This run uses the IHP SG13G2 PDK with a modified .lib file. The gates' delay, capacitance and power values were changed, so the results differ from those of the original IHP SG13G2. The other PDK files (.lef, .gds, wire RC) are unchanged.

**config.mk**
```make
export PLATFORM = ihp-sg13g2
export DESIGN_NAME = data_demux_pp
export DESIGN_NICKNAME = d
export VERILOG_FILES = /design/src/rtl/data_demux_pp.sv
export SDC_FILE = /design/constraint.sdc
export NUM_CORES = 1
export LEC_CHECK = 0
export BUFFER_PORTS_ARGS = -buffer_cell sg13g2_buf_2
export CAP_MARGIN = 20
export CORE_MARGIN = 25
export CORE_UTILIZATION = 30
export CTS_CLUSTER_SIZE = 8
export DETAILED_ROUTE_END_ITERATION = 8
export LIB_FILES = /design/modified/sg13g2_stdcell_typ_1p20V_25C.lib
export SETUP_SLACK_MARGIN = 0.1
export SLEW_MARGIN = 20
export SYNTH_ARGS = -nofsm -noshare
export SYNTH_HDL_FRONTEND = slang
export SYNTH_SLANG_ARGS = --single-unit
export TNS_END_PERCENT = 1
```
**constraint.sdc**
```tcl
create_clock -name CLK_30MHZ -period 2.65 [get_ports CLK_30MHZ]
set_clock_uncertainty 0.1 [all_clocks]
set_input_delay 0.3975 -clock CLK_30MHZ [delete_from_list [all_inputs] [get_ports CLK_30MHZ]]
set_output_delay 0.3975 -clock CLK_30MHZ [all_outputs]
set_load 0.01 [all_outputs]
```
**src/rtl/data_demux_pp.sv**
```systemverilog
// rtl/data_demux_pp.sv - serial frame receiver with ping-pong banks and zero-skipping channel demux
module data_demux_pp #(
    parameter int                WORD_W       = 10,
    parameter int                DATA_W       = 8,
    parameter int                FRAME_WORDS  = 90,
    parameter int                NUM_CH       = 3,
    parameter int                SYNC_W       = 10,
    parameter logic [SYNC_W-1:0] SYNC_PATTERN = '1
) (
    input  logic                     CLK_30MHZ,
    input  logic                     RST,
    input  logic                     DIN,
    input  logic [1:0]               MODE,
    output logic [NUM_CH*DATA_W-1:0] DOUT,
    output logic [NUM_CH-1:0]        DOUT_VALID,
    output logic                     SYNC_LOCK,
    output logic                     FRAME_DONE,
    output logic                     SYNC_ERR
);

    localparam int IDX_W      = (FRAME_WORDS > 1) ? $clog2(FRAME_WORDS) : 1;
    localparam int BIT_W      = (WORD_W > 1) ? $clog2(WORD_W) : 1;
    localparam int HUNT_LIMIT = 4 * FRAME_WORDS * WORD_W;
    localparam int HC_W       = $clog2(HUNT_LIMIT + 1);
    localparam int CH_W       = 2;

    typedef enum logic {HUNT = 1'b0, RECV = 1'b1} rx_state_t;
    typedef enum logic {IDLE = 1'b0, READ = 1'b1} rd_state_t;

    // receive side state
    rx_state_t         rx_state, rx_state_next;
    logic [SYNC_W-2:0] hunt_sr, hunt_sr_next;   // the SYNC_W-1 bits preceding the current DIN
    logic [WORD_W-2:0] word_sr, word_sr_next;   // partial word collected so far
    logic [BIT_W-1:0]  bit_cnt, bit_cnt_next;
    logic [IDX_W-1:0]  word_idx, word_idx_next;
    logic              wr_bank, wr_bank_next;
    logic [HC_W-1:0]   hunt_cnt, hunt_cnt_next;
    logic              sync_err, sync_err_next;
    logic              sync_lock;
    logic [SYNC_W-1:0] sync_window;
    logic [WORD_W-1:0] wr_word;
    logic              wr_en;
    logic              bank_filled;

    // readout side state
    rd_state_t                rd_state, rd_state_next;
    logic                     rd_bank, rd_bank_next;
    logic [IDX_W-1:0]         rd_idx, rd_idx_next;
    logic [1:0]               mode_lat, mode_lat_next;
    logic [CH_W-1:0]          ch_ptr, ch_ptr_next;
    logic [1:0]               full, full_next;
    logic [NUM_CH*DATA_W-1:0] dout, dout_next;
    logic [NUM_CH-1:0]        dout_valid, dout_valid_next;
    logic                     frame_done, frame_done_next;
    logic [DATA_W-1:0]        payload;
    logic [IDX_W-1:0]         start_idx, last_idx;
    logic [CH_W-1:0]          ptr_last;

    logic [WORD_W-1:0] bank_mem [2][FRAME_WORDS];

    assign sync_window = {hunt_sr, DIN};
    assign wr_word     = {word_sr, DIN};

    // receive FSM: hunt for the sync marker, then assemble MSB-first words into the active bank
    always_comb begin
        rx_state_next = rx_state;
        hunt_sr_next  = hunt_sr;
        word_sr_next  = word_sr;
        bit_cnt_next  = bit_cnt;
        word_idx_next = word_idx;
        wr_bank_next  = wr_bank;
        hunt_cnt_next = hunt_cnt;
        sync_err_next = sync_err;
        wr_en         = 1'b0;
        bank_filled   = 1'b0;
        case (rx_state)
            HUNT: begin
                hunt_sr_next = sync_window[SYNC_W-2:0];
                if (sync_window == SYNC_PATTERN) begin
                    rx_state_next = RECV;
                    hunt_sr_next  = '0;
                    word_sr_next  = '0;
                    bit_cnt_next  = '0;
                    word_idx_next = '0;
                    hunt_cnt_next = '0;
                end else begin
                    if (hunt_cnt != HC_W'(HUNT_LIMIT))
                        hunt_cnt_next = hunt_cnt + 1'b1;
                    if (hunt_cnt_next == HC_W'(HUNT_LIMIT))
                        sync_err_next = 1'b1;
                end
            end
            RECV: begin
                word_sr_next = wr_word[WORD_W-2:0];
                if (bit_cnt == BIT_W'(WORD_W - 1)) begin
                    bit_cnt_next = '0;
                    wr_en        = 1'b1;
                    if (word_idx == IDX_W'(FRAME_WORDS - 1)) begin
                        word_idx_next = '0;
                        bank_filled   = 1'b1;
                        wr_bank_next  = ~wr_bank;
                        rx_state_next = HUNT;
                    end else begin
                        word_idx_next = word_idx + 1'b1;
                    end
                end else begin
                    bit_cnt_next = bit_cnt + 1'b1;
                end
            end
            default: rx_state_next = HUNT;
        endcase
    end

    // receive side registers; SYNC_LOCK follows the state the FSM is entering
    always_ff @(posedge CLK_30MHZ or negedge RST) begin
        if (!RST) begin
            rx_state  <= HUNT;
            hunt_sr   <= '0;
            word_sr   <= '0;
            bit_cnt   <= '0;
            word_idx  <= '0;
            wr_bank   <= 1'b0;
            hunt_cnt  <= '0;
            sync_err  <= 1'b0;
            sync_lock <= 1'b0;
        end else begin
            rx_state  <= rx_state_next;
            hunt_sr   <= hunt_sr_next;
            word_sr   <= word_sr_next;
            bit_cnt   <= bit_cnt_next;
            word_idx  <= word_idx_next;
            wr_bank   <= wr_bank_next;
            hunt_cnt  <= hunt_cnt_next;
            sync_err  <= sync_err_next;
            sync_lock <= (rx_state_next == RECV);
        end
    end

    // frame storage; contents are meaningless until a bank is marked full, so no reset
    always_ff @(posedge CLK_30MHZ) begin
        if (wr_en)
            bank_mem[wr_bank][word_idx] <= wr_word;
    end

    assign payload   = bank_mem[rd_bank][rd_idx][WORD_W-1 -: DATA_W];
    assign start_idx = MODE[0] ? IDX_W'(FRAME_WORDS - 1) : '0;
    assign last_idx  = mode_lat[0] ? '0 : IDX_W'(FRAME_WORDS - 1);
    assign ptr_last  = mode_lat[1] ? CH_W'(NUM_CH - 1) : CH_W'(1);

    // readout FSM: walk a full bank one word per cycle, dealing nonzero payloads round-robin
    always_comb begin
        rd_state_next   = rd_state;
        rd_bank_next    = rd_bank;
        rd_idx_next     = rd_idx;
        mode_lat_next   = mode_lat;
        ch_ptr_next     = ch_ptr;
        full_next       = full;
        dout_next       = dout;
        dout_valid_next = '0;
        frame_done_next = 1'b0;
        if (bank_filled)
            full_next[wr_bank] = 1'b1;
        case (rd_state)
            IDLE: begin
                if (full[rd_bank]) begin
                    rd_state_next = READ;
                    mode_lat_next = MODE;
                    rd_idx_next   = start_idx;
                    ch_ptr_next   = '0;
                end
            end
            READ: begin
                if (payload != '0) begin
                    for (int c = 0; c < NUM_CH; c++) begin
                        if (CH_W'(c) == ch_ptr) begin
                            dout_next[c*DATA_W +: DATA_W] = payload;
                            dout_valid_next[c]            = 1'b1;
                        end
                    end
                    ch_ptr_next = (ch_ptr == ptr_last) ? '0 : ch_ptr + 1'b1;
                end
                if (rd_idx == last_idx) begin
                    frame_done_next    = 1'b1;
                    full_next[rd_bank] = 1'b0;
                    rd_bank_next       = ~rd_bank;
                    if (full[~rd_bank]) begin
                        mode_lat_next = MODE;
                        rd_idx_next   = start_idx;
                        ch_ptr_next   = '0;
                    end else begin
                        rd_state_next = IDLE;
                    end
                end else begin
                    rd_idx_next = mode_lat[0] ? rd_idx - 1'b1 : rd_idx + 1'b1;
                end
            end
            default: rd_state_next = IDLE;
        endcase
    end

    // readout side registers and output drivers
    always_ff @(posedge CLK_30MHZ or negedge RST) begin
        if (!RST) begin
            rd_state   <= IDLE;
            rd_bank    <= 1'b0;
            rd_idx     <= '0;
            mode_lat   <= '0;
            ch_ptr     <= '0;
            full       <= '0;
            dout       <= '0;
            dout_valid <= '0;
            frame_done <= 1'b0;
        end else begin
            rd_state   <= rd_state_next;
            rd_bank    <= rd_bank_next;
            rd_idx     <= rd_idx_next;
            mode_lat   <= mode_lat_next;
            ch_ptr     <= ch_ptr_next;
            full       <= full_next;
            dout       <= dout_next;
            dout_valid <= dout_valid_next;
            frame_done <= frame_done_next;
        end
    end

    assign DOUT       = dout;
    assign DOUT_VALID = dout_valid;
    assign SYNC_LOCK  = sync_lock;
    assign FRAME_DONE = frame_done;
    assign SYNC_ERR   = sync_err;

endmodule

```
**ihp-sg13g2_excerpts/config.mk**
```make
# Some lines of ihp-sg13g2/config.mk
# The design's config.mk overrides what is set with ?=.
export DONT_USE_CELLS += \
sg13g2_lgcp_1 \
sg13g2_sighold \
sg13g2_slgcp_1 \
sg13g2_dfrbp_2
export CORE_MARGIN ?= 17.5
export PLACE_DENSITY ?= 0.65
export MIN_ROUTING_LAYER    ?= Metal2
export MAX_ROUTING_LAYER    ?= Metal5
```
**ihp-sg13g2_excerpts/tech.lef**
```lef
# Some lines of ihp-sg13g2/lef/sg13g2_tech.lef
LAYER Metal2
  TYPE ROUTING ;
  DIRECTION VERTICAL ;
  PITCH 0.48 ;
  WIDTH 0.20 ;
END Metal2
LAYER Metal3
  TYPE ROUTING ;
  DIRECTION HORIZONTAL ;
  PITCH 0.42 ;
  WIDTH 0.20 ;
END Metal3
LAYER Metal4
  TYPE ROUTING ;
  DIRECTION VERTICAL ;
  PITCH 0.48 ;
  WIDTH 0.20 ;
END Metal4
LAYER Metal5
  TYPE ROUTING ;
  DIRECTION HORIZONTAL ;
  PITCH 0.42 ;
  WIDTH 0.20 ;
END Metal5
# Some lines of ihp-sg13g2/lef/sg13g2_stdcell.lef
SITE CoreSite
  CLASS CORE ;
  SIZE 0.48 BY 3.78 ;
END CoreSite
```
**ihp-sg13g2_excerpts/setRC.tcl**
```tcl
# Some lines of ihp-sg13g2/setRC.tcl
# Resistance in kohm and capacitance in pF, per um of wire. Final timing uses extracted values instead.
set_layer_rc -layer Metal2 -resistance 2.53519E-03 -capacitance 1.69121E-04
set_layer_rc -layer Metal3 -resistance 1.54329E-03 -capacitance 1.82832E-04
set_layer_rc -layer Metal4 -resistance 6.31424E-04 -capacitance 1.66454E-04
set_layer_rc -layer Metal5 -resistance 6.84051E-04 -capacitance 8.57431E-05
set_wire_rc -signal -resistance 2.07259E-03 -capacitance 1.73072E-04
set_wire_rc -clock -resistance 2.48603E-03 -capacitance 1.44812E-04
```
**ihp-sg13g2_excerpts/modified/cells.lib**
```liberty
/* modified .lib (not the original values) */
/* Excerpt of the modified library that the flow read. It holds, for a selection of cell families,
   the type with the most instances after synthesis (run 1). Some cells of the worst setup path
   after layout (run 1) are included. Delay tables are given for some arcs of that path, cut to the
   rows and columns near its slews and loads. Of an arc's conditions, only those that set its delay
   on the path are kept. The other tables are samples, cut to their first index points. Everything
   else is left out. */
/* /design/modified/sg13g2_stdcell_typ_1p20V_25C.lib (modified) */
library (sg13g2_stdcell_typ_1p20V_25C) {
  delay_model : table_lookup;
  capacitive_load_unit (1,pf);
  leakage_power_unit : "1pW";
  time_unit : "1ns";
  voltage_unit : "1V";
  nom_voltage : 1.2;
  power_lut_template (POWER_7x7ds1) {
    variable_1 : input_transition_time;
    variable_2 : total_output_net_capacitance;
  }
  lu_table_template (TIMING_DELAY_7x7ds1) {
    variable_1 : input_net_transition;
    variable_2 : total_output_net_capacitance;
  }
  power_lut_template (passive_POWER_7x1ds1) {
    variable_1 : input_transition_time;
  }
  cell (sg13g2_a21oi_1) {
    area : 9.072;
    pin (Y) {
      direction : "output";
      function : "!((A1*A2)+B1)";
      timing () {
        related_pin : "A1";
        timing_sense : negative_unate;
        timing_type : combinational;
        cell_rise (TIMING_DELAY_7x7ds1) {
          index_1 ("0.0186, 0.0966");
          index_2 ("0.001, 0.0234");
          values ( \
            "0.045972, 0.175129", \
            "0.0711948, 0.206939" \
          );
        }
      }
    }
    pin (A1) {
      direction : "input";
      capacitance : 0.00343587;
      rise_capacitance : 0.00340395;
      fall_capacitance : 0.00346779;
    }
    pin (A2) {
      direction : "input";
      capacitance : 0.00347642;
      rise_capacitance : 0.00352923;
      fall_capacitance : 0.0034236;
    }
    pin (B1) {
      direction : "input";
      capacitance : 0.00328125;
      rise_capacitance : 0.00336163;
      fall_capacitance : 0.00320088;
    }
  }
  cell (sg13g2_a22oi_1) {
    area : 10.8486;
    cell_leakage_power : 173.581;
    pin (Y) {
      direction : "output";
      function : "!((A1*A2)+(B1*B2))";
    }
    pin (A1) {
      direction : "input";
      capacitance : 0.00353812;
      rise_capacitance : 0.00351185;
      fall_capacitance : 0.00356438;
    }
    pin (A2) {
      direction : "input";
      capacitance : 0.00352909;
      rise_capacitance : 0.00358765;
      fall_capacitance : 0.00347054;
    }
    pin (B1) {
      direction : "input";
      capacitance : 0.00346317;
      rise_capacitance : 0.00361956;
      fall_capacitance : 0.0033068;
    }
    pin (B2) {
      direction : "input";
      capacitance : 0.00343754;
      rise_capacitance : 0.00350982;
      fall_capacitance : 0.00336528;
    }
  }
  cell (sg13g2_and2_1) {
    area : 9.072;
    cell_leakage_power : 166.508;
    pin (X) {
      direction : "output";
      function : "(A*B)";
    }
    pin (A) {
      direction : "input";
      capacitance : 0.00254256;
      rise_capacitance : 0.00254437;
      fall_capacitance : 0.00254074;
    }
    pin (B) {
      direction : "input";
      capacitance : 0.00253612;
      rise_capacitance : 0.0025895;
      fall_capacitance : 0.00248274;
    }
  }
  cell (sg13g2_and4_1) {
    area : 14.5152;
    pin (X) {
      direction : "output";
      function : "(A*B*C*D)";
      timing () {
        related_pin : "A";
        timing_sense : positive_unate;
        timing_type : combinational;
        cell_fall (TIMING_DELAY_7x7ds1) {
          index_1 ("0.0186, 0.0966");
          index_2 ("0.001, 0.0234, 0.039");
          values ( \
            "0.0819734, 0.155489, 0.200429", \
            "0.128076, 0.203267, 0.248406" \
          );
        }
      }
    }
    pin (A) {
      direction : "input";
      capacitance : 0.00236977;
      rise_capacitance : 0.0023564;
      fall_capacitance : 0.00238314;
    }
    pin (B) {
      direction : "input";
      capacitance : 0.00249579;
      rise_capacitance : 0.00253026;
      fall_capacitance : 0.00246131;
    }
    pin (C) {
      direction : "input";
      capacitance : 0.00249119;
      rise_capacitance : 0.00253497;
      fall_capacitance : 0.00244741;
    }
    pin (D) {
      direction : "input";
      capacitance : 0.00249915;
      rise_capacitance : 0.00255237;
      fall_capacitance : 0.00244592;
    }
  }
  cell (sg13g2_buf_1) {
    area : 7.2576;
    cell_leakage_power : 252.626;
    pin (X) {
      direction : "output";
      function : "A";
      internal_power () {
        related_pin : "A";
        rise_power (POWER_7x7ds1) {
          index_1 ("0.0186, 0.0966");
          index_2 ("0.001, 0.0234");
          values ( \
            "0.00702874, 0.00753304", \
            "0.00669495, 0.00710831" \
          );
        }
      }
    }
    pin (A) {
      direction : "input";
      capacitance : 0.00239919;
      rise_capacitance : 0.00243029;
      fall_capacitance : 0.00236809;
    }
  }
  cell (sg13g2_buf_16) {
    area : 45.36;
    pin (X) {
      direction : "output";
      function : "A";
      timing () {
        related_pin : "A";
        timing_sense : positive_unate;
        timing_type : combinational;
        cell_rise (TIMING_DELAY_7x7ds1) {
          index_1 ("0.0186, 0.0966, 0.174");
          index_2 ("0.001, 0.3744");
          values ( \
            "0.0470145, 0.109151", \
            "0.0786324, 0.141772", \
            "0.0991418, 0.163975" \
          );
        }
      }
    }
    pin (A) {
      direction : "input";
      capacitance : 0.0180729;
      rise_capacitance : 0.0183759;
      fall_capacitance : 0.0177698;
    }
  }
  cell (sg13g2_dfrbpq_1) {
    area : 48.9888;
    cell_leakage_power : 1107.82;
    pin (Q) {
      direction : "output";
      function : "IQ";
    }
    pin (CLK) {
      direction : "input";
      capacitance : 0.00293586;
      rise_capacitance : 0.00314751;
      fall_capacitance : 0.00268893;
      internal_power () {
        rise_power (passive_POWER_7x1ds1) {
          index_1 ("0.0186, 0.0966, 0.174");
          values ( \
            "0.0134771, 0.0130058, 0.013038" \
          );
        }
      }
    }
    pin (D) {
      direction : "input";
      capacitance : 0.0015048;
      rise_capacitance : 0.0014941;
      fall_capacitance : 0.0015155;
    }
    pin (RESET_B) {
      direction : "input";
      capacitance : 0.00539186;
      rise_capacitance : 0.00540239;
      fall_capacitance : 0.00538308;
    }
    ff (IQ,IQN) {
      clear : "RESET_B'";
      clocked_on : "CLK";
      next_state : "D";
    }
  }
  cell (sg13g2_dfrbpq_2) {
    area : 50.8032;
    pin (Q) {
      direction : "output";
      function : "IQ";
      timing () {
        related_pin : "CLK";
        timing_sense : non_unate;
        timing_type : rising_edge;
        cell_rise (TIMING_DELAY_7x7ds1) {
          index_1 ("0.0186, 0.0966");
          index_2 ("0.001, 0.0468");
          values ( \
            "0.162455, 0.232068", \
            "0.198877, 0.268481" \
          );
        }
      }
    }
    pin (CLK) {
      direction : "input";
      capacitance : 0.0029458;
      rise_capacitance : 0.00315781;
      fall_capacitance : 0.00269845;
    }
    pin (D) {
      direction : "input";
      capacitance : 0.00150868;
      rise_capacitance : 0.00149813;
      fall_capacitance : 0.00151923;
    }
    pin (RESET_B) {
      direction : "input";
      capacitance : 0.00543856;
      rise_capacitance : 0.00544954;
      fall_capacitance : 0.00542942;
    }
    ff (IQ,IQN) {
      clear : "RESET_B'";
      clocked_on : "CLK";
      next_state : "D";
    }
  }
  cell (sg13g2_inv_1) {
    area : 5.4432;
    cell_leakage_power : 80.0141;
    pin (Y) {
      direction : "output";
      function : "!(A)";
      timing () {
        related_pin : "A";
        timing_sense : negative_unate;
        timing_type : combinational;
        cell_rise (TIMING_DELAY_7x7ds1) {
          index_1 ("0.0186, 0.0966");
          index_2 ("0.001, 0.0234");
          values ( \
            "0.0289962, 0.119705", \
            "0.0561651, 0.179604" \
          );
        }
      }
    }
    pin (A) {
      direction : "input";
      capacitance : 0.00335492;
      rise_capacitance : 0.00341546;
      fall_capacitance : 0.00329438;
    }
  }
  cell (sg13g2_mux2_1) {
    area : 18.144;
    cell_leakage_power : 586.287;
    pin (X) {
      direction : "output";
      function : "(!S*A0)+(S*A1)";
      timing () {
        related_pin : "S";
        timing_sense : positive_unate;
        timing_type : combinational;
        when : "(!A0 * A1)";
        cell_fall (TIMING_DELAY_7x7ds1) {
          index_1 ("0.0186, 0.0966");
          index_2 ("0.001, 0.0234");
          values ( \
            "0.13096, 0.210665", \
            "0.167851, 0.247832" \
          );
        }
      }
      internal_power () {
        related_pin : "S";
        rise_power (POWER_7x7ds1) {
          index_1 ("0.0186, 0.0966");
          index_2 ("0.001, 0.0234");
          values ( \
            "0.0144321, 0.0150372", \
            "0.0142868, 0.0148613" \
          );
        }
      }
    }
    pin (A0) {
      direction : "input";
      capacitance : 0.00369813;
      rise_capacitance : 0.0037546;
      fall_capacitance : 0.00364165;
    }
    pin (A1) {
      direction : "input";
      capacitance : 0.00383653;
      rise_capacitance : 0.00389278;
      fall_capacitance : 0.00378029;
    }
    pin (S) {
      direction : "input";
      capacitance : 0.00671691;
      rise_capacitance : 0.00677846;
      fall_capacitance : 0.00665536;
    }
  }
  cell (sg13g2_nand2_1) {
    area : 7.2576;
    cell_leakage_power : 166.553;
    pin (Y) {
      direction : "output";
      function : "!(A*B)";
      timing () {
        related_pin : "B";
        timing_sense : negative_unate;
        timing_type : combinational;
        cell_rise (TIMING_DELAY_7x7ds1) {
          index_1 ("0.0186, 0.0966");
          index_2 ("0.001, 0.0234");
          values ( \
            "0.0278031, 0.0947488", \
            "0.0548484, 0.140147" \
          );
        }
      }
    }
    pin (A) {
      direction : "input";
      capacitance : 0.00291479;
      rise_capacitance : 0.00295692;
      fall_capacitance : 0.00287266;
    }
    pin (B) {
      direction : "input";
      capacitance : 0.0030079;
      rise_capacitance : 0.00312699;
      fall_capacitance : 0.0028888;
    }
  }
  cell (sg13g2_nor2_1) {
    area : 7.2576;
    cell_leakage_power : 153.408;
    pin (Y) {
      direction : "output";
      function : "!(A+B)";
      timing () {
        related_pin : "A";
        timing_sense : negative_unate;
        timing_type : combinational;
        cell_rise (TIMING_DELAY_7x7ds1) {
          index_1 ("0.0186, 0.0966");
          index_2 ("0.001, 0.0234");
          values ( \
            "0.0390115, 0.160813", \
            "0.0610179, 0.189757" \
          );
        }
      }
    }
    pin (A) {
      direction : "input";
      capacitance : 0.00413532;
      rise_capacitance : 0.00409656;
      fall_capacitance : 0.00417408;
    }
    pin (B) {
      direction : "input";
      capacitance : 0.00396992;
      rise_capacitance : 0.00407017;
      fall_capacitance : 0.00386966;
    }
  }
  cell (sg13g2_o21ai_1) {
    area : 9.072;
    cell_leakage_power : 154.501;
    pin (Y) {
      direction : "output";
      function : "!((A1+A2)*B1)";
      timing () {
        related_pin : "A1";
        timing_sense : negative_unate;
        timing_type : combinational;
        cell_rise (TIMING_DELAY_7x7ds1) {
          index_1 ("0.0186, 0.0966");
          index_2 ("0.001, 0.0234");
          values ( \
            "0.078873, 0.26388", \
            "0.112511, 0.302118" \
          );
        }
      }
    }
    pin (A1) {
      direction : "input";
      capacitance : 0.00414701;
      rise_capacitance : 0.00426094;
      fall_capacitance : 0.00403307;
    }
    pin (A2) {
      direction : "input";
      capacitance : 0.00410894;
      rise_capacitance : 0.00433887;
      fall_capacitance : 0.003879;
    }
    pin (B1) {
      direction : "input";
      capacitance : 0.00394784;
      rise_capacitance : 0.00405853;
      fall_capacitance : 0.00383716;
    }
  }
  cell (sg13g2_or3_1) {
    area : 12.7008;
    cell_leakage_power : 148.746;
    pin (X) {
      direction : "output";
      function : "(A+B+C)";
    }
    pin (A) {
      direction : "input";
      capacitance : 0.00254235;
      rise_capacitance : 0.00255271;
      fall_capacitance : 0.00253199;
    }
    pin (B) {
      direction : "input";
      capacitance : 0.00247708;
      rise_capacitance : 0.00251309;
      fall_capacitance : 0.00244106;
    }
    pin (C) {
      direction : "input";
      capacitance : 0.00235502;
      rise_capacitance : 0.0024494;
      fall_capacitance : 0.00226064;
    }
  }
  cell (sg13g2_or4_1) {
    area : 14.5152;
    pin (X) {
      direction : "output";
      function : "(A+B+C+D)";
      timing () {
        related_pin : "C";
        timing_sense : positive_unate;
        timing_type : combinational;
        cell_fall (TIMING_DELAY_7x7ds1) {
          index_1 ("0.0186, 0.0966");
          index_2 ("0.0234, 0.039");
          values ( \
            "0.260463, 0.303512", \
            "0.287517, 0.330391" \
          );
        }
      }
    }
    pin (A) {
      direction : "input";
      capacitance : 0.00253609;
      rise_capacitance : 0.002549;
      fall_capacitance : 0.00252319;
    }
    pin (B) {
      direction : "input";
      capacitance : 0.00244721;
      rise_capacitance : 0.00248161;
      fall_capacitance : 0.00241282;
    }
    pin (C) {
      direction : "input";
      capacitance : 0.0024151;
      rise_capacitance : 0.00246506;
      fall_capacitance : 0.00236515;
    }
    pin (D) {
      direction : "input";
      capacitance : 0.00233464;
      rise_capacitance : 0.00243684;
      fall_capacitance : 0.00223245;
    }
  }
  cell (sg13g2_tiehi) {
    area : 7.2576;
    cell_leakage_power : 77.8086;
    pin (L_HI) {
      direction : "output";
      function : "1";
    }
  }
  cell (sg13g2_xnor2_1) {
    area : 14.5152;
    cell_leakage_power : 486.918;
    pin (Y) {
      direction : "output";
      function : "!(A^B)";
      timing () {
        related_pin : "A";
        timing_sense : non_unate;
        timing_type : combinational;
        cell_rise (TIMING_DELAY_7x7ds1) {
          index_1 ("0.0186, 0.0966, 0.174");
          index_2 ("0.001, 0.0234");
          values ( \
            "0.0647314, 0.221834", \
            "0.097506, 0.260114", \
            "0.117866, 0.293177" \
          );
        }
      }
    }
    pin (A) {
      direction : "input";
      capacitance : 0.00832025;
      rise_capacitance : 0.00836937;
      fall_capacitance : 0.00827113;
    }
    pin (B) {
      direction : "input";
      capacitance : 0.0075307;
      rise_capacitance : 0.00756222;
      fall_capacitance : 0.00749917;
    }
  }
}
```
# results with the modified .lib
* Word level (Yosys, flattened, before mapping)
Memory sizes are Yosys's and may differ from the RTL's.
Cells that the tools add are included.
** Storage, ports and cells
- Bits in read-only memories :: 0
- Memories :: 1
- Word-level logic and storage cells :: 143
- Register bits :: 87
- Input bits :: 5
- Bits in latches :: 0
- Output and inout bits :: 30
- Memory bits (writable) :: 1800
** Operators by class
- Divide/modulo/power cells :: 0
- Eq/ne operators :: 15
- Order comparisons :: 8
- Reductions and logical operators :: 14
- Shift operators :: 0
- $add $sub $neg :: 6
- Bitwise logic cells :: 10
- Mux-type cells :: 70
- Multiply operators :: 0
** Memory list
- bank_mem :: words 2, width 900, read ports 1, clocked after memory_dff 0, wr ports 1, line 59 : logic [WORD_W-1:0] bank_mem [2][FRAME_WORDS];
** Operators with widths (number)
- 900-bit two-way mux :: 1
- 10-bit binary-select mux with 7-bit select :: 1
- 10-bit demux with 7-bit select :: 1
- 7-bit two-way mux :: 9
- 12-bit two-way mux :: 4
- 10-bit two-way mux :: 3
- 7-bit case mux with 2 select lines :: 2
- 2-bit two-way mux :: 12
- 1-bit two-way mux :: 23
- 9-bit two-way mux :: 2
- 9-bit case mux with 2 select lines :: 1
- 3-bit AND reduction :: 6
- 8-bit >= comparator (second input constant) :: 2
- 7-bit NOT with 8-bit output :: 2
- 7-bit by 1-bit adder with 7-bit output (second input constant) :: 2
- 12-bit by 1-bit adder with 12-bit output (second input constant) :: 1
- 12-bit equality test (second input constant) :: 1
- 12-bit inequality test (second input constant) :: 1
- 10-bit equality test (second input constant) :: 1
- 8-bit by 1-bit less-than comparator with 1-bit output (second input constant) :: 1
- 4-bit two-way mux :: 2
- 2-bit case mux with 2 select lines :: 2
- 4-bit case mux with 2 select lines :: 1
- 8-bit nonzero test :: 1
- other kinds (24) :: 41

* Longest topological paths before layout
Gate-level depths: netlist (run 1).
- Depth in word-level cells :: 9
- Gate-level depth with buffers :: 18
- Gate-level depth less buffers :: 11

* Worst setup path before layout (run 1)
No wires, ideal clock.
- Path kind :: register -> register
- From :: register rd_bank
- To :: register dout[1] (netlist: DOUT[1])
- Path slack :: 0.378 ns
- Setup time :: 0.121 ns
- Data arrival time :: 2.051 ns
- Data required time :: 2.429 ns
- Cell stages (with the launch flop) :: 15
- Buffers on the path :: 5
- Period minus slack after synthesis :: 2.272 ns
- Cells stage by stage :: dfrbpq_1 -> buf_16 -> buf_8 -> buf_4 -> mux4_1 -> mux2_1 -> a221oi_1 -> a221oi_1 -> a21oi_1 -> nand4_1 -> or4_1 -> buf_4 -> nand2b_1 -> buf_8 -> mux2_1
** Between the ends
- Cells in the longest elaborated chain, start to end :: 6
** Ends and longest elaborated chain
- start: declaration :: line 47 : logic rd_bank, rd_bank_next;
- start signal: assignment :: line 215 : rd_bank <= rd_bank_next;
- memory read 2 x 900 bit *
- 10-bit binary-select mux with 7-bit select * :: line 145 : assign payload = bank_mem[rd_bank][rd_idx][WORD_W-1 -: DATA_W];
- 10-bit two-way mux (not written as such) * (2 in series) :: line 145
- 8-bit nonzero test :: line 173 : if (payload != '0) begin
- 3-bit AND reduction (no line)
- end signal: assignment :: line 220 : dout <= dout_next;
- end: declaration :: line 52 : logic [NUM_CH*DATA_W-1:0] dout, dout_next;
Mark *: on every way between the ends. The rest lies on a longest branch, timed or not. The select of a mux whose other input is x is not followed.
A chain may end at the register's enable or synchronous reset.

* Worst setup path after layout (run 1)
- From :: register rd_bank
- To :: register ch_ptr[0]
** Between the ends
- Cells in the longest elaborated chain, start to end :: 9
- Elaborated cells on any way between the ends :: 14
- Those cells by class :: eq/ne: 1; mux: 11; reduce/logical: 1; memory: 1
** Ends and longest elaborated chain
- memory read 2 x 900 bit
- 10-bit binary-select mux with 7-bit select :: line 145
- 10-bit two-way mux (not written as such) (2 in series) :: line 145
- 8-bit nonzero test :: line 173
- 2-bit two-way mux :: line 173
- 2-bit two-way mux :: line 186 : if (full[~rd_bank]) begin
- 2-bit two-way mux :: line 182 : if (rd_idx == last_idx) begin
- 2-bit case mux with 2 select lines :: line 163 : case (rd_state)
- end signal: assignment :: line 218 : ch_ptr <= ch_ptr_next;
- end: declaration :: line 50 : logic [CH_W-1:0] ch_ptr, ch_ptr_next;
Several ways; a longest one is shown, not always the timed one. The select of a mux whose other input is x is not followed.

* Use of the excerpt's cells after synthesis (run 1)
** Instances and area
- mux2_1 :: number 1690, area 30663.4 sq um
- dfrbpq_1 :: number 1527, area 74805.9 sq um
- buf_1 :: number 419, area 3040.9 sq um
- nand2_1 :: number 311, area 2257.1 sq um
- o21ai_1 :: number 104, area 943.5 sq um
- nor2_1 :: number 92, area 667.7 sq um
- a22oi_1 :: number 76, area 824.5 sq um
- a21oi_1 :: number 61, area 553.4 sq um
- and2_1 :: number 46, area 417.3 sq um
- inv_1 :: number 22, area 119.8 sq um
- and4_1 :: number 14, area 203.2 sq um
- or3_1 :: number 12, area 152.4 sq um
- buf_16 :: number 11, area 499.0 sq um
- or4_1 :: number 4, area 58.1 sq um
- xnor2_1 :: number 3, area 43.5 sq um
- tiehi :: number 1, area 7.3 sq um
- other types (21) :: number 777, area 16761.4 sq um
- total :: number 5170, area 132018.3 sq um

* Worst setup path after layout (run 1), arc by arc
With extracted wires. A load is pins plus wire; the timer also models wire resistance, so a delay can differ from the table's value at that load.
** Start of the path
- Path kind :: register -> register
- Clock arrival at the launching flip-flop :: 0.3570 ns
** Arcs
- dfrbpq_2 :: arc CLK->Q, transitions rise->rise, input wire delay 0.0000 ns, slew at the input 0.0213 ns, fanout 2, load capacitance 0.0407 pF, cell delay 0.2237 ns, arrival at the output 0.5807 ns
- buf_16 :: arc A->X, transitions rise->rise, input wire delay 0.0005 ns, slew at the input 0.0898 ns, fanout 8, load capacitance 0.1421 pF, cell delay 0.0962 ns, arrival at the output 0.6774 ns
- buf_8 :: arc A->X, transitions rise->rise, input wire delay 0.0080 ns, slew at the input 0.0447 ns, fanout 7, load capacitance 0.0896 pF, cell delay 0.0854 ns, arrival at the output 0.7707 ns
- buf_2 :: arc A->X, transitions rise->rise, input wire delay 0.0015 ns, slew at the input 0.0479 ns, fanout 7, load capacitance 0.1118 pF, cell delay 0.1932 ns, arrival at the output 0.9655 ns
- mux4_1 :: arc S1->X, transitions rise->fall, input wire delay 0.0014 ns, slew at the input 0.1954 ns, fanout 1, load capacitance 0.0071 pF, cell delay 0.2288 ns, arrival at the output 1.1957 ns
- mux2_1 :: arc A1->X, transitions fall->fall, input wire delay 0.0001 ns, slew at the input 0.0600 ns, fanout 1, load capacitance 0.0107 pF, cell delay 0.1769 ns, arrival at the output 1.3727 ns
- nand2_1 :: arc B->Y, transitions fall->rise, input wire delay 0.0002 ns, slew at the input 0.0680 ns, fanout 1, load capacitance 0.0195 pF, cell delay 0.1095 ns, arrival at the output 1.4823 ns
- nand4_1 :: arc A->Y, transitions rise->fall, input wire delay 0.0006 ns, slew at the input 0.1018 ns, fanout 1, load capacitance 0.0096 pF, cell delay 0.1643 ns, arrival at the output 1.6471 ns
- buf_2 :: arc A->X, transitions fall->fall, input wire delay 0.0001 ns, slew at the input 0.1508 ns, fanout 1, load capacitance 0.0223 pF, cell delay 0.1207 ns, arrival at the output 1.7679 ns
- and4_1 :: arc A->X, transitions fall->fall, input wire delay 0.0006 ns, slew at the input 0.0415 ns, fanout 1, load capacitance 0.0199 pF, cell delay 0.1577 ns, arrival at the output 1.9262 ns
- buf_2 :: arc A->X, transitions fall->fall, input wire delay 0.0005 ns, slew at the input 0.0950 ns, fanout 2, load capacitance 0.0114 pF, cell delay 0.0931 ns, arrival at the output 2.0199 ns
- a21oi_1 :: arc A1->Y, transitions fall->rise, input wire delay 0.0001 ns, slew at the input 0.0269 ns, fanout 1, load capacitance 0.0071 pF, cell delay 0.0842 ns, arrival at the output 2.1042 ns
- nand4_1 :: arc C->Y, transitions rise->fall, input wire delay 0.0001 ns, slew at the input 0.0868 ns, fanout 1, load capacitance 0.0045 pF, cell delay 0.1365 ns, arrival at the output 2.2408 ns
- buf_2 :: arc A->X, transitions fall->fall, input wire delay 0.0000 ns, slew at the input 0.1043 ns, fanout 2, load capacitance 0.0070 pF, cell delay 0.0906 ns, arrival at the output 2.3315 ns
- or4_1 :: arc C->X, transitions fall->fall, input wire delay 0.0000 ns, slew at the input 0.0224 ns, fanout 1, load capacitance 0.0324 pF, cell delay 0.2858 ns, arrival at the output 2.6173 ns
- buf_8 :: arc A->X, transitions fall->fall, input wire delay 0.0016 ns, slew at the input 0.1345 ns, fanout 4, load capacitance 0.0234 pF, cell delay 0.1011 ns, arrival at the output 2.7200 ns
- buf_2 :: arc A->X, transitions fall->fall, input wire delay 0.0002 ns, slew at the input 0.0238 ns, fanout 2, load capacitance 0.0120 pF, cell delay 0.0658 ns, arrival at the output 2.7860 ns
- mux2_1 :: arc S->X, transitions fall->fall, input wire delay 0.0001 ns, slew at the input 0.0258 ns, fanout 1, load capacitance 0.0070 pF, cell delay 0.1559 ns, arrival at the output 2.9420 ns
- a21o_1 :: arc A2->X, transitions fall->fall, input wire delay 0.0001 ns, slew at the input 0.0557 ns, fanout 1, load capacitance 0.0031 pF, cell delay 0.1191 ns, arrival at the output 3.0612 ns
** At the end point
- Data arrival time :: 3.0613 ns
- Data required time :: 2.7915 ns
- Path slack :: -0.2698 ns

# results with the modified .lib
==> results of run 1 <==
[area by class of cell]
class                      count  area [um^2]  share of cell area [%]
timing repair buffer        1125        11300                    7.15
tie                         1440        10500                    6.60
clock buffer                 241        10900                    6.90
inverter                      27          161                   0.102
clock inverter                 1         5.44                 0.00344
multi-input combinational   3000        50700                    32.0
sequential                  1527        74800                    47.2
[layout by cell type, fill, tap and decap left out, types with 17 or more instances in the layout]
master	netlist	layout
mux2_1	1690	1683
dfrbpq_1	1527	1524
tiehi	1	1440
buf_1	419	684
nand2_1	311	310
mux4_1	279	279
buf_16	11	249
buf_2	75	220
buf_4	47	112
o21ai_1	104	104
buf_8	63	100
nor2_1	92	89
a22oi_1	76	76
nand3_1	64	64
a21oi_1	61	59
and2_1	46	45
nand2b_1	46	44
nand4_1	40	40
nor3_1	35	34
a221oi_1	26	26
nor4_1	25	23
inv_1	22	22
nor2b_1	22	22
a21o_1	17	17
[cells by family after synthesis]
logic type	count (synthesis)	share of synthesized area (%)
DFF	1527	56.7
and+or+nand+nor	742	4.83
xor gates and xnor gates	5	0.0550
other	1	0.00550
AOI/OAI and AO/OA	284	2.21
buffers and inverters	642	4.96
muxes	1969	31.3
[sequential cells by signal (all words and copies together), names as in the netlist]
register / flops
DOUT: 24
DOUT_VALID: 3
FRAME_DONE: 1
SYNC_ERR: 1
SYNC_LOCK: 1
bank_mem: 1440
bit_cnt: 4
ch_ptr: 2
full: 2
hunt_cnt: 12
hunt_sr: 9
mode_lat: 2
rd_bank: 1
rd_idx: 7
rd_state: 1
word_idx: 7
word_sr: 9
wr_bank: 1
[worst max-delay path: cells and delay by family, from the launching register on]
kind / cells / cell delay [ns]
AND/OR/NAND/NOR: 5 / 0.86
buffers and inverters: 8 / 0.85
multiplexers: 3 / 0.57
flip-flops: 1 / 0.22
AO/OA/AOI/OAI: 2 / 0.20
[power by group through the flow]
| stage | logic, mW | registers (mW) | clock network, mW |
|---|---|---|---|
| after CTS | 16.6 | 39.3 | 23.7 |
| final | 16.9 | 39.3 | 23.7 |
| after global placement | 16.3 | 39.5 | 0 |
| after detailed placement | 16.4 | 39.5 | 0 |
| after global routing | 17.5 | 39.3 | 24.6 |
| after floorplan | 10.8 | 39.3 | 0 |
[worst max-delay path by stage]
stage                          start               endpoint  slack, ns  depth (start not counted)
6_report         rd_bank$_DFFE_PN0P_  ch_ptr[0]$_DFFE_PN0P_      -0.27                         18
5_1_grt        rd_idx[1]$_DFFE_PN0P_    DOUT[2]$_DFFE_PN0P_      -0.34                         18
4_1_cts          rd_bank$_DFFE_PN0P_    DOUT[2]$_DFFE_PN0P_      -0.22                         19
3_5_place_dp     rd_bank$_DFFE_PN0P_   DOUT[13]$_DFFE_PN0P_      -0.46                         19
3_3_place_gp     rd_bank$_DFFE_PN0P_   DOUT[18]$_DFFE_PN0P_      -0.45                         18
2_1_floorplan    rd_bank$_DFFE_PN0P_    DOUT[1]$_DFFE_PN0P_       0.38                         14
[metal layers]
metal / track usage [%] / wire length, um / vias up
Metal4: 0.238 / 10000 / 57
Metal1: - / - / 23100
Metal3: 12.2 / 137000 / 1090
Metal2: 17.2 / 152000 / 22100
Metal5: 0.104 / 1360 / -
[what timing repair did]
item | CTS | global route
resized for setup | 37 | 28
pin swaps | 14 | 16
hold buffers | 1 | 0
endpoints found under the setup margin | 29 | 42
hold endpoints to repair | 1 | 0
setup buffers | 8 | 9
[stage by stage]
| stage | setup WS (ns) | cells | power [mW] | util (%) | setup TNS (ns) |
|---|---|---|---|---|---|
| 2_1_floorplan | 0.378 | 6609 | 50.1 | - | 0 |
| 3_3_place_gp | -0.448 | 7100 | 55.8 | 33.5 | -10.55 |
| 3_5_place_dp | -0.463 | 7101 | 55.9 | 33.5 | -10.64 |
| 4_1_cts | -0.221 | 7352 | 79.6 | 36.1 | -4.61 |
| 5_1_grt | -0.340 | 7361 | 81.4 | 36.1 | -8.33 |
| 6_report | -0.270 | 7361 | 79.8 | 36.1 | -6.09 |
==> summary.md, run 1 <==
| Metric | Value |
|---|---|
| Area leader, netlist | dfrbpq_1 |
| DP HPWL | between 200 and 250 mm |
| Violated checks | max-fanout violations, negative setup slack |
| Fmax | between 300 and 400 MHz |
| Fin crit period | between 2 and 3 ns |
| Sink Count | roughly 1500 |
| Synth Warn # | 1 |
| Period utilization | 110% |
| Max cap viols | 0 |
| Worst Setup End Kind | register |
| Slew Limit Headroom | a little under 80% |
| Pins over their fanout limit | 1 |
| Syn Area/Cell | about 26 um^2 |
| Clock-pin slew on the worst setup and hold paths | roughly 0.020 ns |
| P_int | ~64 mW |
| Setup slack, reg-to-reg | -0.27 ns |
| Comb power frac | between 20% and 30% |
| Crit Path Class | register to register |
| Cell Area, Synth | roughly 130000 um^2 |
| I/O Pins | 35 |
| Die area | approximately 510000 um^2 |
| Pre-antenna DRT Iters | 5 |
| CTS Buffer Depth | 4 |
| HP Class | input pin to async pin |
| Clock group share of total power | around 30% |
| Number of synthesized register bits | about 1500 |
| Leakage power | around 27000 nW |
| RSZ-0062 raised after global routing | true |
| Core region area | ~440000 um^2 |
| Outcome | finished, violations left |
| P&R area growth vs syn | 20.0% |
| Cell count after synthesis | between 5000 and 6000 |
| WL/cell | between 40 and 50 um |
| Slowest cell delay on critical path | 0.29 ns |
| Global-route wire length before repair | approximately 430 mm |
| Post-synth top flop | dfrbpq_1 |
| DRT iter0 DRCs | roughly 2600 |
| CP Data Required Time | 2.79 ns |
| Initial antenna violation count | 1 |
| Final Cell Area | 158000 um^2 |
| N_diodes | 0 |
| Synth cell types | 37 |
| Hold Violations, Final | 0 |
| Worst-Margin Slew | around 0.56 ns |
| Top-count cell post-synth | mux2_1 |
| Residual DRC | 0 |
| Row count | about 180 |
| Sequential cell area fraction in the yosys report | between 50% and 60% |
| Most frequent cells after synthesis | mux2_1, dfrbpq_1, buf_1 |
| Worst skew pair latency | slightly below 0.4 ns |
| CTS tree | done |
| R2r endpoint | ch_ptr[0]$_DFFE_PN0P_ |
| Area contributors post-synth | dfrbpq_1, mux2_1, mux4_1, buf_1, nand2_1 |
| Max-slew violations | 0 |
| Root Buffer Master | buf_16 |
| Largest net degree at the start of global routing | 17 |
| Crit path max-delay cell type | or4_1 |
| Worst VDD drop | between 0.01 and 0.015 V |
| Die Y | 713 um |
| DR vias | ~46000 |
| Sw Ratio | 19.2% |
| TAP cells | 0 |
| Number of global-route vias before repair | roughly 49000 |
| Worst Setup Start Kind | register |
| Final WS setup | -0.270 ns |
| I/O Buffers | 34 |
| Congestion Overflow GR | 0 |
| ANT nets after route | 0 |
| WHS | approximately 0.15 ns |
| Final wirelength | between 200 and 300 mm |
| Layout cell share with drive strength beyond 1 | about 10% |
| Num CTS Buffers | 240 |
| Crit-path max FO | 8 |
| Top cell type's share of synthesized area | a little under three fifths |
| R2R depth | 18 |
| Critical path cell sequence | buf_16 > buf_8 > buf_2 > mux4_1 > mux2_1 > nand2_1 > nand4_1 > buf_2 > and4_1 > buf_2 > a21oi_1 > nand4_1 > buf_2 > or4_1 > buf_8 > buf_2 > mux2_1 > a21o_1 |
| Nets | between 7000 and 8000 |
| Reg-to-Reg Start | rd_bank$_DFFE_PN0P_ |
| Initial core utilization | 30.1% |
| Psw | 15.3 mW |
| WP data arrival | about 3.1 ns |
| Fill count | roughly 26000 |
| Final setup fails | 29 |
| Die Width | between 700 and 800 um |
| Gp weighted congestion | approximately 0.48 |
| Most used cell, CP | buf_2 |
| Flop pwr share | between 40% and 50% |
| H-tree levels | 5 |
| Tot GR Track Use | roughly 7.3% |
| Pwr per Cell Area | approximately 500 nW/um^2 |
| Via/cell ratio | around 6.3 |
| Area after DPL | roughly 150000 um^2 |
Note: power is estimated with default switching activity, not from simulation.
==> inputs of run 2 (changes only) <==
Settings changed: PLACE_DENSITY set to 0.44, RECOVER_POWER set to 25.
# results with the modified .lib
==> run 2 against run 1 <==
  * The run still ends with max-fanout violations, negative setup slack unresolved
  * Worst hold slack better by 0.045 ns
  * Final area up 1.2%
  * Setup slack worse by 0.032 ns
  * Die area unchanged
  * Global-route usage up 0.80 points
  * Combinational power up 7%
  * First-iteration DRC count down 26%
  * Clock-buffer cell count unchanged
  * Highest routed layer unchanged
  * Via count down 3.1%
  * Routed wire length up 10%
  * Clock power about the same
  * Sequential power about the same
==> summary.md, run 2 (synthesis results as in run 1) <==
| Metric | Value |
|---|---|
| CTS Buffer Depth | 4 (unchanged) |
| Post-route insts no fill | 7480 (was 7361) |
| Inst Count DP | 7195 (was 7101) |
| Residual DRC | 0 (unchanged) |
| Metal4 Track Usage GR | 0.0612% (was 0.238%) |
| CTS tree | done (unchanged) |
| ANT nets after route | 0 (unchanged) |
| Pins over their fanout limit | 2 (was 1) |
| Commonest non-fill, non-tap cells in the layout | mux2_1, dfrbpq_1, tiehi, buf_1, nand2_1 (unchanged) |
| Worst skew pair latency | 0.38 ns (was 0.39 ns) |
| Initial antenna violation count | 7 (was 1) |
| Final wirelength | 330 mm (was 300 mm) |
| Gp weighted congestion | 0.458 (was 0.482) |
| Die Width | 713 um (unchanged) |
| CP Data Required Time | 2.82 ns (was 2.79 ns) |
| Routed wl Metal3 | 158 mm (was 137 mm) |
| R2R depth | 17 (was 18) |
| Most used cell, CP | buf_8 (was buf_2) |
| Tot GR Track Use | 8.13% (was 7.33%) |
| Worst slack at placement | -0.621 ns (was -0.463 ns) |
| DR vias | 44900 (was 46300) |
| Leakage power | 26500 nW (was 26600 nW) |
| Critical path cell sequence | buf_8 > buf_16 > buf_8 > buf_4 > mux4_1 > mux2_2 > a221oi_1 > a221oi_1 > buf_8 > a221oi_1 > nand4_1 > buf_2 > or4_1 > buf_8 > buf_2 > mux2_1 > a21o_1 (was buf_16 > buf_8 > buf_2 > mux4_1 > mux2_1 > nand2_1 > nand4_1 > buf_2 > and4_1 > buf_2 > a21oi_1 > nand4_1 > buf_2 > or4_1 > buf_8 > buf_2 > mux2_1 > a21o_1) |
| Number of global-route vias before repair | 49800 (was 49400) |
| Worst Setup Start Kind | register (unchanged) |
| RSZ-0062 raised after global routing | true (unchanged) |
| CP delay by family, top | compound AO/OA/AOI/OAI gates (was simple AND/OR/NAND/NOR gates) |
| Outcome | finished, violations left (unchanged) |
| Worst Setup End Kind | register (unchanged) |
| WL Metal4 | 4.68 mm (was 10.0 mm) |
| Core region area | 438000 um^2 (unchanged) |
| Global-route wire length before repair | 456 mm (was 425 mm) |
| Period utilization | 111% (was 110%) |
| Nets | 7480 (was 7366) |
| WHS | 0.197 ns (was 0.152 ns) |
| Via/cell ratio | 6.01 (was 6.30) |
| Initial core utilization | 30.1% (unchanged) |
| Final WS setup | -0.302 ns (was -0.270 ns) |
| WL/cell | 44.1 um (was 40.7 um) |
| Most Used Layer, Global Route | Metal2 (unchanged) |
| Global-route track usage on Metal2 | 18.4% (was 17.2%) |
| Crit path max-delay cell type | mux4_1 (was or4_1) |
| Worst VDD drop | 0.0121 V (was 0.0139 V) |
| Congestion Overflow GR | 0 (unchanged) |
| Top reg by flops | bank_mem (unchanged) |
| Clock-pin slew on the worst setup and hold paths | 0.02 ns (about the same) |
| Sink Count | 1527 (unchanged) |
| GR Util Metal3 | 14.4% (was 12.2%) |
| I/O Buffers | 34 (unchanged) |
| Crit path buf inv count | 8 (unchanged) |
| Metal2 wire length | 167 mm (was 152 mm) |
| Crit Path Class | register to register (unchanged) |
| Max cap viols | 0 (unchanged) |
| DP HPWL | 249 mm (was 227 mm) |
| Hold Path Cell Cnt | 2 |
| Num CTS Buffers | 240 (unchanged) |
| Layout cell share with drive strength beyond 1 | 10.4% (was 9.75%) |
| P&R area growth vs syn | 21.5% (was 20.0%) |
| Hold Violations, Final | 0 (unchanged) |
| Row count | 175 (unchanged) |
| Number of flip-flops under the largest register name | 1440 (unchanged) |
| Pre-antenna DRT Iters | 5 (unchanged) |
| Pwr per Cell Area | 506 nW/um^2 (was 504 nW/um^2) |
| H-tree levels | 5 (unchanged) |
| Slowest cell delay on critical path | 0.31 ns (was 0.29 ns) |
| WP data arrival | 3.12 ns (was 3.06 ns) |
| Fmax | 339 MHz (was 342 MHz) |
| Most common cell after layout, fill and taps aside | mux2_1 (unchanged) |
| Violated checks | max-fanout violations, negative setup slack (unchanged) |
| TAP cells | 0 (unchanged) |
| Max-slew violations | 0 (unchanged) |
| HP Class | register to register (was input pin to async pin) |
| Largest net degree at the start of global routing | 17 (unchanged) |
| I/O Pins | 35 (unchanged) |
| Root Buffer Master | buf_16 (unchanged) |
| Fin crit period | 2.95 ns (was 2.92 ns) |
| Number of cells on the critical path | 17 (was 18) |
| Die area | 509000 um^2 (unchanged) |
| Worst-Margin Slew | 0.706 ns (was 0.558 ns) |
| Slew Limit Headroom | 71.9% (was 77.7%) |
| Die Y | 713 um (unchanged) |
| DRT iter0 DRCs | 1936 (was 2614) |
| Crit-path max FO | 8 (unchanged) |
| Final setup fails | 29 (unchanged) |
run 2: changes by cell type in the layout (fill, tap and decap cells not counted), sizes merged:
cell / before / now
antennanp: 0 / 5
buf: 1365 / 1476
dlygate4sd3: 1 / 4
run 2: worst paths after layout:
path / slack [ns] / endpoint / startpoint
max in group asynchronous: 1.27 / hunt_cnt[10]$_DFFE_PN0N_ / RST
min in group asynchronous: 0.54 / DOUT[9]$_DFFE_PN0P_ / RST
max reg2reg: -0.30 / ch_ptr[0]$_DFFE_PN0P_ / rd_bank$_DFFE_PN0P_
min reg2reg: 0.20 / hunt_sr[8]$_DFFE_PN0N_ / hunt_sr[8]$_DFFE_PN0N_
max: -0.30 / ch_ptr[0]$_DFFE_PN0P_ / rd_bank$_DFFE_PN0P_
min: 0.20 / hunt_sr[8]$_DFFE_PN0N_ / hunt_sr[8]$_DFFE_PN0N_
run 2: metal layers:
metal	share of wire [%]	vias up
Metal5	0.0067	-
Metal4	1.4	6
Metal3	48	460
Metal2	51	21100
Metal1	-	23300
run 2: area by class of cell:
cell class / count / area (um^2)
tie: 1440 / 10500
timing repair buffer: 1239 / 13200
inverter: 27 / 160
clock buffer: 241 / 10900
antenna: 5 / 27.2
fill: 26600 / 278000
multi-input combinational: 3000 / 50800
clock inverter: 1 / 5.44
sequential: 1527 / 74800
run 2: power by group:
part / total (mW) / switching [mW] / internal [mW]
registers: 39.3 / 0.361 / 38.9
logic: 18.0 / 8.09 / 9.89
clock network: 23.9 / 7.60 / 16.3
total: 81.2 / 16.0 / 65.1
run 2: what timing repair did:
| item | CTS | global route |
|---|---|---|
| pin swaps | 27 | 20 |
| endpoints found under the hold margin | 7 | 0 |
| endpoints found under the setup margin | 29 | 29 |
| gates resized for setup | 64 | 28 |
| setup buffers | 18 | 16 |
| hold buffers | 4 | 0 |
run 2: metrics by stage:
step	power, mW	utilization, %	cell area (um^2)	TNS (ns)
floorplan	50.1	-	142000	0
global placement	57.1	33.8	148000	-17.61
detailed placement	57.1	33.8	148000	-16.90
CTS	81.4	36.5	160000	-6.67
global route	83.3	36.6	160000	-11.83
finish	81.2	36.6	160000	-7.86
run 2: tightest hold or removal path: stages (launching register included):
cell,delay (ns)
dfrbpq_1,0.16
nand2_1,0.04
o21ai_1,0.05
==> inputs of run 3 (changes only) <==
Settings changed: CORE_UTILIZATION 30 to 28, PLACE_DENSITY 0.44 to 0.42, REMOVE_ABC_BUFFERS set to 1.
# results with the modified .lib
==> run 3 against run 2 <==
  * The flow still finishes with violations (max-fanout violations, negative setup slack)
  * Sequential share of layout area is essentially flat
  * Flip-flop and latch count is the same
  * Worst hold slack gained 0.0086 ns
  * Sequential power is essentially flat
  * Non-clock buffer count shrank 29
  * Final area is essentially flat
  * Core utilization shrank 2.4 points
  * First-iteration DRC count grew 13%
  * Critical endpoint is now DOUT[19]$_DFFE_PN0P_
  * Highest routed layer unchanged
==> summary.md, run 3 (synthesis results as in run 1) <==
| Metric | Value |
|---|---|
| Initial antenna violation count | 10 (was 7) |
| Initial core utilization | 28.1% (was 30.1%) |
| Clock-pin slew on the worst setup and hold paths | 0.02 ns (about the same) |
| Final core utilization | 34.2% (was 36.6%) |
| H-tree levels | 5 (unchanged) |
| Clock group share of total power | 29.4% (was 29.5%) |
| Worst skew pair latency | 0.39 ns (was 0.38 ns) |
| Violated checks | max-fanout violations, negative setup slack (unchanged) |
| Die area | 543000 um^2 (was 509000 um^2) |
| Number of flip-flops under the largest register name | 1440 (unchanged) |
| Layout cell share with drive strength beyond 1 | 10.9% (was 10.4%) |
| Psw | 16.3 mW (was 16.0 mW) |
| Worst Setup Start Kind | register (unchanged) |
| Inst Count DP | 7186 (was 7195) |
| DRT iter0 DRCs | 2180 (was 1936) |
| Crit path buf inv count | 8 (unchanged) |
| P&R area growth vs syn | 21.4% (was 21.5%) |
| Outcome | finished, violations left (unchanged) |
| Fmax | 333 MHz (was 339 MHz) |
| Sink Count | 1527 (unchanged) |
| Final setup fails | 29 (unchanged) |
| TAP cells | 0 (unchanged) |
| Post-route insts no fill | 7450 (was 7480) |
| Global-route wire length before repair | 469 mm (was 456 mm) |
| Via/cell ratio | 6.04 (was 6.01) |
| Congestion Overflow GR | 0 (unchanged) |
| Core region area | 469000 um^2 (was 438000 um^2) |
| Worst Setup End Kind | register (unchanged) |
| Crit path max-delay cell type | nand4_1 (was mux4_1) |
| Residual DRC | 0 (unchanged) |
| CP delay by family, top | simple AND/OR/NAND/NOR gates (was compound AO/OA/AOI/OAI gates) |
| Critical path cell sequence | buf_8 > buf_8 > buf_2 > mux4_1 > mux2_1 > nand2_1 > nand4_1 > buf_4 > a21o_2 > a22oi_1 > nand4_1 > buf_2 > or4_1 > buf_8 > buf_8 > nor2b_2 > buf_8 > mux2_1 (was buf_8 > buf_16 > buf_8 > buf_4 > mux4_1 > mux2_2 > a221oi_1 > a221oi_1 > buf_8 > a221oi_1 > nand4_1 > buf_2 > or4_1 > buf_8 > buf_2 > mux2_1 > a21o_1) |
| Tot GR Track Use | 7.92% (was 8.13%) |
| DR vias | 45000 (was 44900) |
| Num CTS Buffers | 240 (unchanged) |
| Area after DPL | 149000 um^2 (was 148000 um^2) |
| CTS Buffer Depth | 4 (unchanged) |
| Slew Limit Headroom | 68.0% (was 71.9%) |
| Root Buffer Master | buf_16 (unchanged) |
| Worst slack at placement | -0.634 ns (was -0.621 ns) |
| WL/cell | 45.8 um (was 44.1 um) |
| Crit Path Class | register to register (unchanged) |
| ANT nets after route | 0 (unchanged) |
| Worst VDD drop | 0.0132 V (was 0.0121 V) |
| RSZ-0062 raised after global routing | true (unchanged) |
| Pins over their fanout limit | 2 (unchanged) |
| Worst-Margin Slew | 0.802 ns (was 0.706 ns) |
| Largest net degree at the start of global routing | 17 (unchanged) |
| Commonest non-fill, non-tap cells in the layout | mux2_1, dfrbpq_1, tiehi, buf_1, nand2_1 (unchanged) |
| Number of global-route vias before repair | 50000 (was 49800) |
| Max cap viols | 0 (unchanged) |
| I/O Pins | 35 (unchanged) |
| Gp weighted congestion | 0.473 (was 0.458) |
| Most used cell, CP | buf_8 (unchanged) |
| CP Data Required Time | 2.82 ns (about the same) |
| Row count | 181 (was 175) |
| Die Width | 737 um (was 713 um) |
| Fin Setup TNS | -8.23 ns (was -7.86 ns) |
| WP data arrival | 3.17 ns (was 3.12 ns) |
| Pwr Total | 81.5 mW (was 81.2 mW) |
| CTS tree | done (unchanged) |
| Final wirelength | 341 mm (was 330 mm) |
| I/O Buffers | 34 (unchanged) |
| Leakage power | 29000 nW (was 26500 nW) |
| Slowest cell delay on critical path | 0.31 ns (about the same) |
| HP Class | input pin to register (was register to register) |
| Max-slew violations | 0 (unchanged) |
| Comb power frac | 22.3% (was 22.1%) |
| Final WS setup | -0.349 ns (was -0.302 ns) |
| Pwr per Cell Area | 508 nW/um^2 (was 506 nW/um^2) |
| Top reg by flops | bank_mem (unchanged) |
| Period utilization | 113% (was 111%) |
| P_int | 65.2 mW (was 65.1 mW) |
| Sw Ratio | 20.0% (was 19.8%) |
| Die Y | 737 um (was 713 um) |
| Setup slack, reg-to-reg | -0.35 ns (was -0.30 ns) |
| DP HPWL | 258 mm (was 249 mm) |
| WHS | 0.206 ns (was 0.197 ns) |
| Nets | 7451 (was 7480) |
| Pre-antenna DRT Iters | 5 (unchanged) |
| Hold Violations, Final | 0 (unchanged) |
| Fin crit period | 3.00 ns (was 2.95 ns) |
| Final Cell Area | 160000 um^2 (about the same) |
| Most common cell after layout, fill and taps aside | mux2_1 (unchanged) |
| Flop pwr share | 48.3% (was 48.4%) |
| Crit-path max FO | 8 (unchanged) |
run 3: worst paths after layout:
path | depth (start not counted) | start | to
setup / recovery | 18 | rd_idx[1]$_DFFE_PN0P_ | DOUT[19]$_DFFE_PN0P_
hold / removal | 2 | MODE[0] | mode_lat[0]$_DFFE_PN0P_
setup reg to reg | 18 | rd_idx[1]$_DFFE_PN0P_ | DOUT[19]$_DFFE_PN0P_
min in group asynchronous | 1 | RST | FRAME_DONE$_DFF_PN0_
max in group asynchronous | 4 | RST | SYNC_LOCK$_DFF_PN0_
hold reg to reg | 2 | hunt_sr[2]$_DFFE_PN0N_ | hunt_sr[2]$_DFFE_PN0N_
run 3: layout make-up:
| class | count | area [um^2] |
|---|---|---|
| sequential | 1527 | 74800 |
| fill | 29100 | 309000 |
| timing repair buffer | 1210 | 13200 |
| clock buffer | 241 | 10900 |
| antenna | 4 | 21.8 |
| multi-input combinational | 3000 | 50800 |
| tie | 1440 | 10500 |
| inverter | 27 | 154 |
| clock inverter | 1 | 5.44 |
run 3: power by group through the flow:
stage                     sequential, mW  clock, mW  combinational (mW)
final                               39.3       24.0                18.2
after global routing                39.4       25.1                19.2
after CTS                           39.3       24.2                18.2
after detailed placement            39.6          0                17.8
after global placement              39.6          0                17.9
after floorplan                     40.6          0                13.3
run 3: repair_timing:
item	in CTS	in global routing
setup buffers	13	3
gates resized for setup	64	39
endpoints found under the hold margin	3	0
pin swaps	30	15
hold buffers	2	0
endpoints found under the setup margin	29	143
run 3: metal layers:
| metal | track usage (%) | vias to the layer above | part of all wire [%] | routed length, um |
|---|---|---|---|---|
| Metal2 | 17.6 | 21200 | 50 | 170000 |
| Metal1 | - | 23300 | - | - |
| Metal4 | 0.106 | 4 | 1.3 | 4300 |
| Metal5 | 0 | - | 0.0073 | 25 |
| Metal3 | 14.2 | 470 | 49 | 167000 |
run 3: worst register-to-register path: stages, from the launching register on:
cell      delay, ns
dfrbpq_2       0.22
buf_8          0.09
buf_8          0.09
buf_2          0.09
mux4_1         0.30
mux2_1         0.19
nand2_1        0.06
nand4_1        0.31
buf_4          0.16
a21o_2         0.17
a22oi_1        0.11
nand4_1        0.15
buf_2          0.10
or4_1          0.29
buf_8          0.10
buf_8          0.06
nor2b_2        0.08
buf_8          0.08
mux2_1         0.15
